## config.mk

```make
export PLATFORM = asap7
export DESIGN_NAME = mmio_port_responder
export DESIGN_NICKNAME = d
export VERILOG_FILES = /design/src/rtl/mmio_port_responder.sv
export SDC_FILE = /design/constraint.sdc
export NUM_CORES = 1
export LEC_CHECK = 0
export ABC_AREA = 1
export BUFFER_PORTS_ARGS = -buffer_cell BUFx2_ASAP7_75t_R
export CAP_MARGIN = 30
export CELL_PAD_IN_SITES_DETAIL_PLACEMENT = 1
export CELL_PAD_IN_SITES_GLOBAL_PLACEMENT = 1
export CORE_MARGIN = 1
export CORE_UTILIZATION = 39
export CORNER = BC
export DETAILED_ROUTE_END_ITERATION = 12
export PLACE_DENSITY = 0.9
export SLEW_MARGIN = 20
export SYNTH_ARGS = -nofsm -noshare
export SYNTH_HDL_FRONTEND = slang
export SYNTH_SLANG_ARGS = --single-unit
```

## constraint.sdc

```tcl
# times in ps, capacitances in fF
create_clock -name clk -period 210 [get_ports clk]
set_input_delay 42 -clock clk [delete_from_list [all_inputs] [get_ports clk]]
set_output_delay 42 -clock clk [all_outputs]
set_load 5 [all_outputs]
```

## src/rtl/mmio_port_responder.sv

```systemverilog
// Memory-mapped I/O responder for a 32-byte window on the data-memory bus:
// output port, synchronized input port with sticky change flags and IRQ, and a tick counter.
module mmio_port_responder #(
  parameter logic [31:0] BASE_ADDR = 32'h1001_0400
) (
  input  logic        clk,
  input  logic        reset,
  input  logic [31:0] Address,
  input  logic [31:0] WriteData,
  input  logic        MemWrite,
  input  logic        MemRead,
  input  logic [7:0]  PortIn,
  output logic [31:0] ReadData,
  output logic        Hit,
  output logic [31:0] PortOut,
  output logic        IrqChange
);

  localparam logic [2:0] OFF_PORT_OUT  = 3'd0;
  localparam logic [2:0] OFF_PORT_IN   = 3'd1;
  localparam logic [2:0] OFF_IN_CHANGE = 3'd2;
  localparam logic [2:0] OFF_IRQ_MASK  = 3'd3;
  localparam logic [2:0] OFF_TICK      = 3'd4;

  logic [31:0] r_port_out;
  logic [7:0]  r_sync1;
  logic [7:0]  r_sync2;
  logic [7:0]  r_prev;
  logic [7:0]  r_in_change;
  logic [7:0]  r_irq_mask;
  logic [31:0] r_tick;
  logic        r_irq;

  logic        w_hit;
  logic        w_aligned;
  logic        w_wr;
  logic [2:0]  w_word;
  logic        w_wr_out;
  logic        w_wr_chg;
  logic        w_wr_mask;
  logic        w_wr_tick;
  logic [7:0]  w_change;
  logic [7:0]  w_w1c;
  logic [7:0]  w_chg_nxt;
  logic [7:0]  w_mask_nxt;
  logic [31:0] w_tick_nxt;

  assign w_hit     = (Address[31:5] == BASE_ADDR[31:5]);
  assign w_aligned = (Address[1:0] == 2'b00);
  assign w_word    = Address[4:2];
  assign w_wr      = MemWrite & w_hit & w_aligned;

  assign w_wr_out  = w_wr && (w_word == OFF_PORT_OUT);
  assign w_wr_chg  = w_wr && (w_word == OFF_IN_CHANGE);
  assign w_wr_mask = w_wr && (w_word == OFF_IRQ_MASK);
  assign w_wr_tick = w_wr && (w_word == OFF_TICK);

  // Clear is applied before OR-ing in new changes so a fresh edge beats a same-cycle W1C.
  assign w_change   = r_sync2 ^ r_prev;
  assign w_w1c      = w_wr_chg ? WriteData[7:0] : 8'h00;
  assign w_chg_nxt  = (r_in_change & ~w_w1c) | w_change;
  assign w_mask_nxt = w_wr_mask ? WriteData[7:0] : r_irq_mask;
  assign w_tick_nxt = w_wr_tick ? WriteData : r_tick + 32'd1;

  always_ff @(posedge clk) begin
    if (!reset) begin
      r_port_out  <= '0;
      r_sync1     <= '0;
      r_sync2     <= '0;
      r_prev      <= '0;
      r_in_change <= '0;
      r_irq_mask  <= '0;
      r_tick      <= '0;
      r_irq       <= 1'b0;
    end else begin
      if (w_wr_out) r_port_out <= WriteData;
      r_sync1     <= PortIn;
      r_sync2     <= r_sync1;
      r_prev      <= r_sync2;
      r_in_change <= w_chg_nxt;
      r_irq_mask  <= w_mask_nxt;
      r_tick      <= w_tick_nxt;
      r_irq       <= |(w_chg_nxt & w_mask_nxt);
    end
  end

  // Read mux shows pre-edge state; misaligned, reserved and idle reads return zero.
  always_comb begin
    ReadData = 32'h0;
    if (MemRead && w_hit && w_aligned) begin
      case (w_word)
        OFF_PORT_OUT:  ReadData = r_port_out;
        OFF_PORT_IN:   ReadData = {24'h0, r_sync2};
        OFF_IN_CHANGE: ReadData = {24'h0, r_in_change};
        OFF_IRQ_MASK:  ReadData = {24'h0, r_irq_mask};
        OFF_TICK:      ReadData = r_tick;
        default:       ReadData = 32'h0;
      endcase
    end
  end

  assign Hit       = w_hit;
  assign PortOut   = r_port_out;
  assign IrqChange = r_irq;

endmodule

```

==> results of run 1 <==
## layout by cell type, fill, tap and decap left out, types with 4 or more instances in the layout
cell | netlist | final
BUFx4 | 0 | 9
OA211x2 | 32 | 32
NAND2x1 | 67 | 61
NOR2x1 | 67 | 61
AO32x1 | 12 | 12
NOR2x2 | 10 | 16
AND2x2 | 30 | 23
NAND3x1 | 11 | 9
BUFx6f | 0 | 47
AOI22x1 | 15 | 15
AND4x1 | 4 | 4
AOI21x1 | 22 | 22
XOR2x2 | 27 | 27
DFFHQNx1 | 105 | 105
AND3x4 | 2 | 4
BUFx3 | 5 | 94
OA22x2 | 6 | 6
BUFx2 | 27 | 106
INVx1 | 133 | 128
AND3x1 | 16 | 14
AND2x4 | 0 | 7
AO21x1 | 21 | 21
OAI22x1 | 4 | 4
OAI21x1 | 24 | 24
INVx2 | 2 | 6
OR4x1 | 10 | 10
NAND2x2 | 6 | 12
OA21x2 | 57 | 57
## tightest hold or removal path, delay by kind of cell
kind | cells | cell delay, ps
buffers and inverters | 1 | 13
AO/OA/AOI/OAI | 2 | 15
## layer usage
| layer | vias to the layer above | wire length [um] |
|---|---|---|
| M2 | 3916 | 822 |
| M3 | 403 | 1210 |
| M1 | 2819 | - |
| M4 | 99 | 207 |
| M5 | 0 | 97 |
| M7 | - | 0 |
| M6 | 0 | 0 |
## kinds of logic (layout without fill, tap and decap cells)
family,Yosys count,count (layout),synth area share [%]
xor gates and xnor gates,27,27,4.91
DFF,105,105,34.7
and+or+nand+nor,230,230,25.5
buffers and inverters,167,402,9.46
AOI/OAI and AO/OA,197,197,25.4
## metrics by stage
stage	utilization [%]	setup slack [ps]	hold slack [ps]	instance area, um^2
finish	52.5	-35.9	6.06	117
global route	52.5	-39.7	4.44	117
CTS	51.2	-33.1	4.99	114
detailed placement	49.1	-49.9	33.1	109
global placement	49.1	-45.7	32.8	109
floorplan	-	-9.77	32.8	88.8
## power by group
part	total (mW)	switching, mW	internal, mW
logic	0.202	0.0988	0.103
registers	0.772	0.00991	0.762
clock network	0.443	0.285	0.159
total	1.42	0.393	1.02
## layout make-up
cell class              count  area, um^2  area share [%]
clock inverters             6       0.991           0.851
clock buffers              10        1.15           0.988
inverters                 135        6.09            5.23
flip-flops and latches    105        30.6            26.3
multi-input cells         454        50.8            43.6
well taps                 110        3.21            2.75
repair buffers            251        23.7            20.3
## timing repair
item | CTS | global route
endpoints found under the setup margin | 32 | 44
hold endpoints to repair | 8 | 0
setup buffers | 1 | 9
pin swaps | 9 | 7
gates cloned | 0 | 2
resized for setup | 66 | 51
hold buffers | 8 | 0
## registers in the layout, indices dropped and copies added, names as in the netlist
register	count
PortOut	32
r_tick	32
r_in_change	8
r_irq_mask	8
r_prev	8
r_sync1	8
r_sync2	8
IrqChange	1
## how the worst max path moves through the flow
stage | startpoint | to | slack [ps] | depth (start not counted)
CTS | Address[7] | ReadData[7] | -33 | 10
finish | Address[23] | ReadData[7] | -36 | 10
global route | Address[7] | ReadData[7] | -40 | 10
global placement | Address[7] | ReadData[6] | -46 | 10
detailed placement | Address[7] | ReadData[7] | -50 | 10
floorplan | Address[7] | ReadData[0] | -10 | 8
==> flow_summary.toml, run 1 <==
[critical_path]
crit_path_start_kind = "primary input"
r2r_slack_ps = -6
worst_ep_arrival_time_ps = 204
reg2reg_depth = 10
cp-end-kind = "output port"
slowest_stage = "AND4x1"
path_max_fanout = 8
path_buf_inv = 4
crit_family = "simple AND/OR/NAND/NOR gates"
regToRegEndpoint = "r_tick[30]$_SDFF_PN0_"
cpPeakStageDelay_ps = 28
r2r-start = "r_tick[1]$_SDFF_PN0_"
crit_type = "in2out"
required_ps = 168
cp_cell_sequence = "BUFx3 > INVx1 > AND3x1 > AND4x1 > AND2x4 > NAND3x2 > AOI21x1 > BUFx6f > OA21x2 > BUFx6f"
crit_top_cell = "BUFx6f"

[synthesis]
yosysMostFrequentCell = "INVx1"
synth_area_leaders = "DFFHQNx1 35%, NAND2x1 6.7%, NOR2x1 6.7%"
netlist_instances = 726
yosysSeqAreaShare_pct = 34.7
synthTopCellsByCount = "133 x INVx1, 105 x DFFHQNx1, 67 x NAND2x1, 67 x NOR2x1, 57 x OA21x2"
yosysTopAreaCellShare_pct = 34.7
ys_ff_latch = 105
syn_area_per_cell_um2 = 0.121
ys_async_sr_fraction_pct = 0
yosys_warnings = 1
netlist_area_um2 = 88.1
synth_cell_type_count = 32
syn-num-nets = 802
yosysTopAreaCell = "DFFHQNx1"
ys.flop_type = "DFFHQNx1"

[drt]
drt-vias-per-instance = 6.76
vias = 7237
ant_nets = 0
drt_iter0_markers = 119
drcViolationCount = 0
post_drt_wl_per_cell_um = 2.19
finalWirelength_um = 2340
firstDrtPassIters = 3

[grt]
grt_max_degree = 79
grt_pass1_vias = 7112
top_usage_layer = "M3"
grt_usage_pct = 9.62
use_m3_pct = 20.8
grt_pass1_wl_um = 3530
grt_overflow = 0
m4_usage_pct = 2.63
gr-usage-m2_pct = 20.3

[power]
p_leak_nw = 84.5
peakVddDrop_mv = 5.41
power.density_nw_per_um2 = 12200
p_total_mw = 1.42

[run_status]
violations = "setup timing"
outcome = "finished with violations"

[sta]
min_period_ps = 246
rsz0062_at_grt = "yes"
finClkSkew_ps = 4.01
period_share_pct = 117
fin_tns_setup_ps = -996
slew_viol_final = 0
setup_viol = 41
max_freq_mhz = 4070
finalWorstSetupSlack_ps = -35.9
slew_headroom_pct = 50.8
worst-slew-pin-transition_ps = 157
hold_viol = 0

[layout]
num-nets-final = 1032
area_delta_synth_final_pct = 32.2
layout-drive-gt1-share_pct = 48.1
stdcell_count = 1071
antennaDiodeCount = 0
fill_cells = 1551

[hold_path]
holdPathStages = 3
hold_class = "in2reg"
min_to = "r_tick[27]$_SDFF_PN0_"
holdCritStartpoint = "WriteData[27]"

[cts]
htreeDepth = 3
cts-root-buf = "BUFx4"
clkTransAtPathRegs_ps = 25
numClockSinks = 105
numCtsBuffers = 9
clk_latency_ps = 52
cts_max_path_buffers = 2
cts_tree = "done"

[die]
start_util_pct = 39.7
die_w_um = 17.0
core_um2 = 222
dieArea_um2 = 290
die_y_um = 17.0
rows = 55
io_pins = 142

[placement]
gp_congestion = 0.561
port_buffers = 141
hpwl_um = 1770
dp_cells = 1035

[run]
maxCapViolCount = 0
(Power assumes the default switching activity.)
==> run 2: changes to the inputs <==
Settings changed: CELL_PAD_IN_SITES_DETAIL_PLACEMENT 1 to not set, CELL_PAD_IN_SITES_GLOBAL_PLACEMENT 1 to not set, CORE_UTILIZATION 39 to 45, PLACE_DENSITY 0.9 to 0.83.
==> run 2 against run 1 <==
- the flow still finishes with violations (setup timing)
- clock power increased by 38%
- critical path type unchanged
- flip-flop and latch count unchanged
- register-to-register slack improved by 4 ps
- non-clock buffer count decreased by 5
- sequential share of layout area decreased by 0.30 points
- critical path depth increased by 1
- first-iteration DRC count decreased by 39%
==> flow_summary.toml, run 2 (synthesized netlist as in run 1, its figures left out) <==
[layout]
final_common_cell = "INVx1"
num-nets-final = 1027
area_delta_synth_final_pct = 33.8
antennaDiodeCount = 0
mostFrequentLayoutCells = "131 x INVx1, 106 x BUFx2, 105 x DFFHQNx1"
stdcell_area_um2 = 118
layout-drive-gt1-share_pct = 48.5
final_util_pct = 61.5
stdcell_count = 1058

[sta]
worst-slew-pin-transition_ps = 116
max_freq_mhz = 4090
rsz0062_at_grt = "yes"
finClkSkew_ps = 4.02
period_share_pct = 116
slew_headroom_pct = 63.9
slew_viol_final = 0
finalWorstSetupSlack_ps = -34.5
hold_viol = 0
setup_viol = 34
min_period_ps = 245

[drt]
wl_m3_um = 1020
wl_m2_um = 719
wl_m4_um = 212
vias = 7088
drcViolationCount = 0
finalWirelength_um = 2060
ant_nets = 0
firstDrtPassIters = 4
drt_iter0_markers = 73
highest_layer = "M5"
post_drt_wl_per_cell_um = 1.95
drt-vias-per-instance = 6.70

[placement]
hpwl_um = 1550
port_buffers = 141
placed_cell_area_um2 = 108
gp_congestion = 0.565
dp_cells = 1024

[power]
peakVddDrop_mv = 6.33
power.density_nw_per_um2 = 13400
p_total_mw = 1.58
p_leak_nw = 85.6

[cts]
cts_tree = "done"
numCtsBuffers = 9
htreeDepth = 3
clk_latency_ps = 52
numClockSinks = 105
cts-root-buf = "BUFx4"
cts_max_path_buffers = 2
clkTransAtPathRegs_ps = 25

[die]
start_util_pct = 45.9
io_pins = 142
rows = 51
die_y_um = 16.0
dieArea_um2 = 256
die_w_um = 16.0
core_um2 = 192

[grt]
grt_pass1_vias = 6826
grt_pass1_wl_um = 3260
grt_usage_pct = 9.80
grt_overflow = 0
grt_max_degree = 79

[critical_path]
required_ps = 168
crit_family = "simple AND/OR/NAND/NOR gates"
path_max_fanout = 4
path_buf_inv = 6
cp_cell_sequence = "BUFx3 > INVx2 > AND3x1 > AND4x1 > AND2x4 > NAND3x2 > BUFx6f > BUFx6f > BUFx6f > NOR2x1 > BUFx3"
worst_ep_arrival_time_ps = 203
crit_path_start_kind = "primary input"
crit_type = "in2out"
crit_top_cell = "BUFx6f"
slowest_stage = "AND4x1"
cp-end-kind = "output port"
cpPeakStageDelay_ps = 28

[run_status]
outcome = "finished with violations"
violations = "setup timing"

[hold_path]
hold_class = "in2reg"

[run]
maxCapViolCount = 0
==> run 2: worst paths after layout <==
check | start | end | slack (ps) | cells after the start
min | WriteData[27] | r_tick[27]$_SDFF_PN0_ | 4 | 3
min reg2reg | r_sync1[2]$_SDFF_PN0_ | r_sync2[2]$_SDFF_PN0_ | 34 | 1
max | Address[23] | ReadData[19] | -35 | 11
max reg2reg | r_tick[0]$_SDFF_PN0_ | r_tick[25]$_SDFF_PN0_ | -3 | 10
==> run 2: repair_timing <==
| item | 4_1_cts | 5_1_grt |
|---|---|---|
| hold buffers | 8 | 0 |
| setup buffers | 4 | 4 |
| gates resized for setup | 116 | 30 |
| pin swaps | 9 | 1 |
| cloned | 3 | 0 |
| setup endpoints to repair | 32 | 34 |
| hold endpoints to repair | 8 | 0 |
==> run 2: through the flow <==
stage / hold WS [ps] / setup TNS, ps / worst slack, ps
CTS: 3.38 / -861 / -32.7
global placement: 32.8 / -2457 / -40.6
finish: 4.22 / -985 / -34.5
global route: 2.78 / -1112 / -37.9
detailed placement: 33.1 / -2556 / -42.1
floorplan: 32.8 / -261 / -9.77
==> run 2: report_power, final <==
part	internal, mW	switching (mW)
Combinational	0.100	0.0964
Clock	0.314	0.297
Sequential	0.762	0.00978
Total	1.18	0.403
==> run 2: area by class of cell <==
class | instances | area (um^2)
fillers | 922 | 73.9
flip-flops and latches | 105 | 30.6
well taps | 102 | 2.97
multi-input cells | 454 | 51.3
repair buffers | 246 | 23.8
clock buffers | 12 | 2.23
clock inverters | 4 | 0.933
inverters | 135 | 6.05
==> run 2: routing by layer <==
| layer | global-route usage, % | vias up |
|---|---|---|
| M2 | 20.8 | 3706 |
| M6 | 0 | 0 |
| M7 | 0 | - |
| M3 | 20.6 | 469 |
| M1 | - | 2811 |
| M4 | 2.66 | 102 |
| M5 | 3.45 | 0 |
==> run 2: worst register-to-register path: stages, from the launching register on <==
cell      delay (ps)
DFFHQNx1          43
BUFx3             16
NOR2x2             8
AND2x4            18
NAND2x2           10
NOR2x2            12
AND3x4            23
AND3x4            21
NAND2x1           13
XOR2x2            25
OA21x2            15
==> run 3: changes to the inputs <==
==> constraint.sdc (replaced) <==
# times in ps, capacitances in fF
create_clock -name clk -period 210 [get_ports clk]
set_input_delay 42 -clock clk [delete_from_list [all_inputs] [get_ports clk]]
set_output_delay 42 -clock clk [all_outputs]
set_load 0.5 [all_outputs]
==> run 3 against run 2 <==
- the run still ends with setup timing unresolved
- flip-flop and latch count is the same
- largest power group unchanged
- largest cell class unchanged
- via count shrank 1.6%
- total power shrank 4.3%
- critical path depth shrank 1
- highest routed layer unchanged
==> flow_summary.toml, run 3 (synthesized netlist as in run 1, its figures left out) <==
[run_status]
outcome = "finished with violations"
violations = "setup timing"

[drt]
drt_iter0_markers = 90
ant_nets = 0
firstDrtPassIters = 3
vias = 6972
drt-vias-per-instance = 6.67
finalWirelength_um = 2000
drcViolationCount = 0
post_drt_wl_per_cell_um = 1.91

[sta]
worst-slew-pin-transition_ps = 113
setup_viol = 32
finalWorstSetupSlack_ps = -29.1
slew_headroom_pct = 64.7
period_share_pct = 114
whs_ps = 4.77
fin_tns_setup_ps = -818
min_period_ps = 239
rsz0062_at_grt = "yes"
max_freq_mhz = 4180
slew_viol_final = 0
hold_viol = 0
finClkSkew_ps = 3.83

[die]
core_um2 = 192
die_y_um = 16.0
rows = 51
io_pins = 142
dieArea_um2 = 256
start_util_pct = 45.9
die_w_um = 16.0

[critical_path]
crit_type = "in2out"
crit_path_start_kind = "primary input"
cp-end-kind = "output port"
startpoint = "Address[26]"
worst_ep_arrival_time_ps = 197
required_ps = 168
r2r-start = "r_tick[0]$_SDFF_PN0_"
path_max_fanout = 4

[layout]
fill_cells = 942
area_delta_synth_final_pct = 29.5
mostFrequentLayoutCells = "129 x INVx1, 109 x BUFx2, 105 x DFFHQNx1"
layout-drive-gt1-share_pct = 47.0
num-nets-final = 1015
multi_input_area_um2 = 50.3
antennaDiodeCount = 0
regArea_um2 = 30.6
final_common_cell = "INVx1"

[placement]
gp_congestion = 0.578
port_buffers = 141
post-place-ws_ps = -35.2
hpwl_um = 1560

[power]
power_frac_seq_pct = 51.0
p_clk_share_pct = 36.2
p_leak_nw = 81.2
peakVddDrop_mv = 4.63
p_switching_mw = 0.398
power.density_nw_per_um2 = 13200
pwr-share-comb_pct = 12.7
internal-power_mw = 1.11
sw_frac_of_total_pct = 26.3

[cts]
htreeDepth = 3
cts_max_path_buffers = 2
cts_tree = "done"
numClockSinks = 105
cts-root-buf = "BUFx4"
clk_latency_ps = 52
numCtsBuffers = 9
clkTransAtPathRegs_ps = 25

[run]
maxCapViolCount = 0

[grt]
grt_usage_pct = 9.34
grt_max_degree = 46
grt_pass1_vias = 6570
grt_overflow = 0
grt_pass1_wl_um = 3120

[hold_path]
hold_class = "in2reg"
holdCritStartpoint = "WriteData[27]"
==> run 3: changes by cell type in the layout (fill, tap and decap cells not counted), moves of 3 or more <==
cell    delta
AND2x4     -5
NOR2x1     +6
BUFx3      +8
BUFx6f    -24
BUFx2      +3
NOR2x2     -6
AND2x2     +5
==> run 3: what timing repair did <==
action / 4_1_cts / 5_1_grt
setup buffers: 2 / 2
pin swaps: 10 / 8
setup endpoints to repair: 32 / 34
endpoints found under the hold margin: 8 / 0
resized for setup: 64 / 23
gates cloned: 2 / 1
hold buffers: 8 / 0
==> run 3: final timing paths <==
check                               end  slack (ps)  cells past startpoint
hold / removal    r_tick[27]$_SDFF_PN0_           5                      3
setup reg to reg  r_tick[30]$_SDFF_PN0_           5                      9
setup / recovery            ReadData[7]         -29                     10
hold reg to reg   r_sync2[1]$_SDFF_PN0_          34                      1
==> run 3: per-layer routing <==
metal,wire length (um),global-route usage (%),up-vias
M7,0,0,-
M6,0,0,0
M5,86,2.70,0
M4,187,2.89,97
M3,994,19.3,389
M2,731,20.4,3700
M1,-,-,2786
==> run 3: power groups by stage <==
stage / combinational (mW) / sequential [mW] / clock (mW)
floorplan: 0.0980 / 0.802 / 0
detailed placement: 0.180 / 0.802 / 0
global placement: 0.179 / 0.802 / 0
CTS: 0.189 / 0.772 / 0.550
global route: 0.200 / 0.773 / 0.568
finish: 0.192 / 0.772 / 0.548
==> run 3: layout make-up <==
cell class                 count  share of cell area, %
sequential                   105                   26.8
clock buffer                  11                   1.57
clock inverter                 5                  0.690
multi-input combinational    454                   44.1
inverter                     135                   5.28
timing repair buffer         234                   18.9
tap                          102                   2.61
==> run 3: per-stage QoR <==
step	std cells	power (mW)	utilization [%]	instance area, um^2
2_1_floorplan	726	0.900	-	88.6
3_3_place_gp	1016	0.980	56.1	108
3_5_place_dp	1016	0.982	56.1	108
4_1_cts	1044	1.51	58.9	113
5_1_grt	1046	1.54	59.5	114
6_report	1046	1.51	59.5	114
==> run 3: critical path: stages <==
cell,delay (ps)
BUFx3,11
INVx1,7
AND3x1,18
AND4x1,26
AND2x2,20
NAND3x2,10
AOI21x1,13
BUFx3,19
OA21x2,17
BUFx3,13
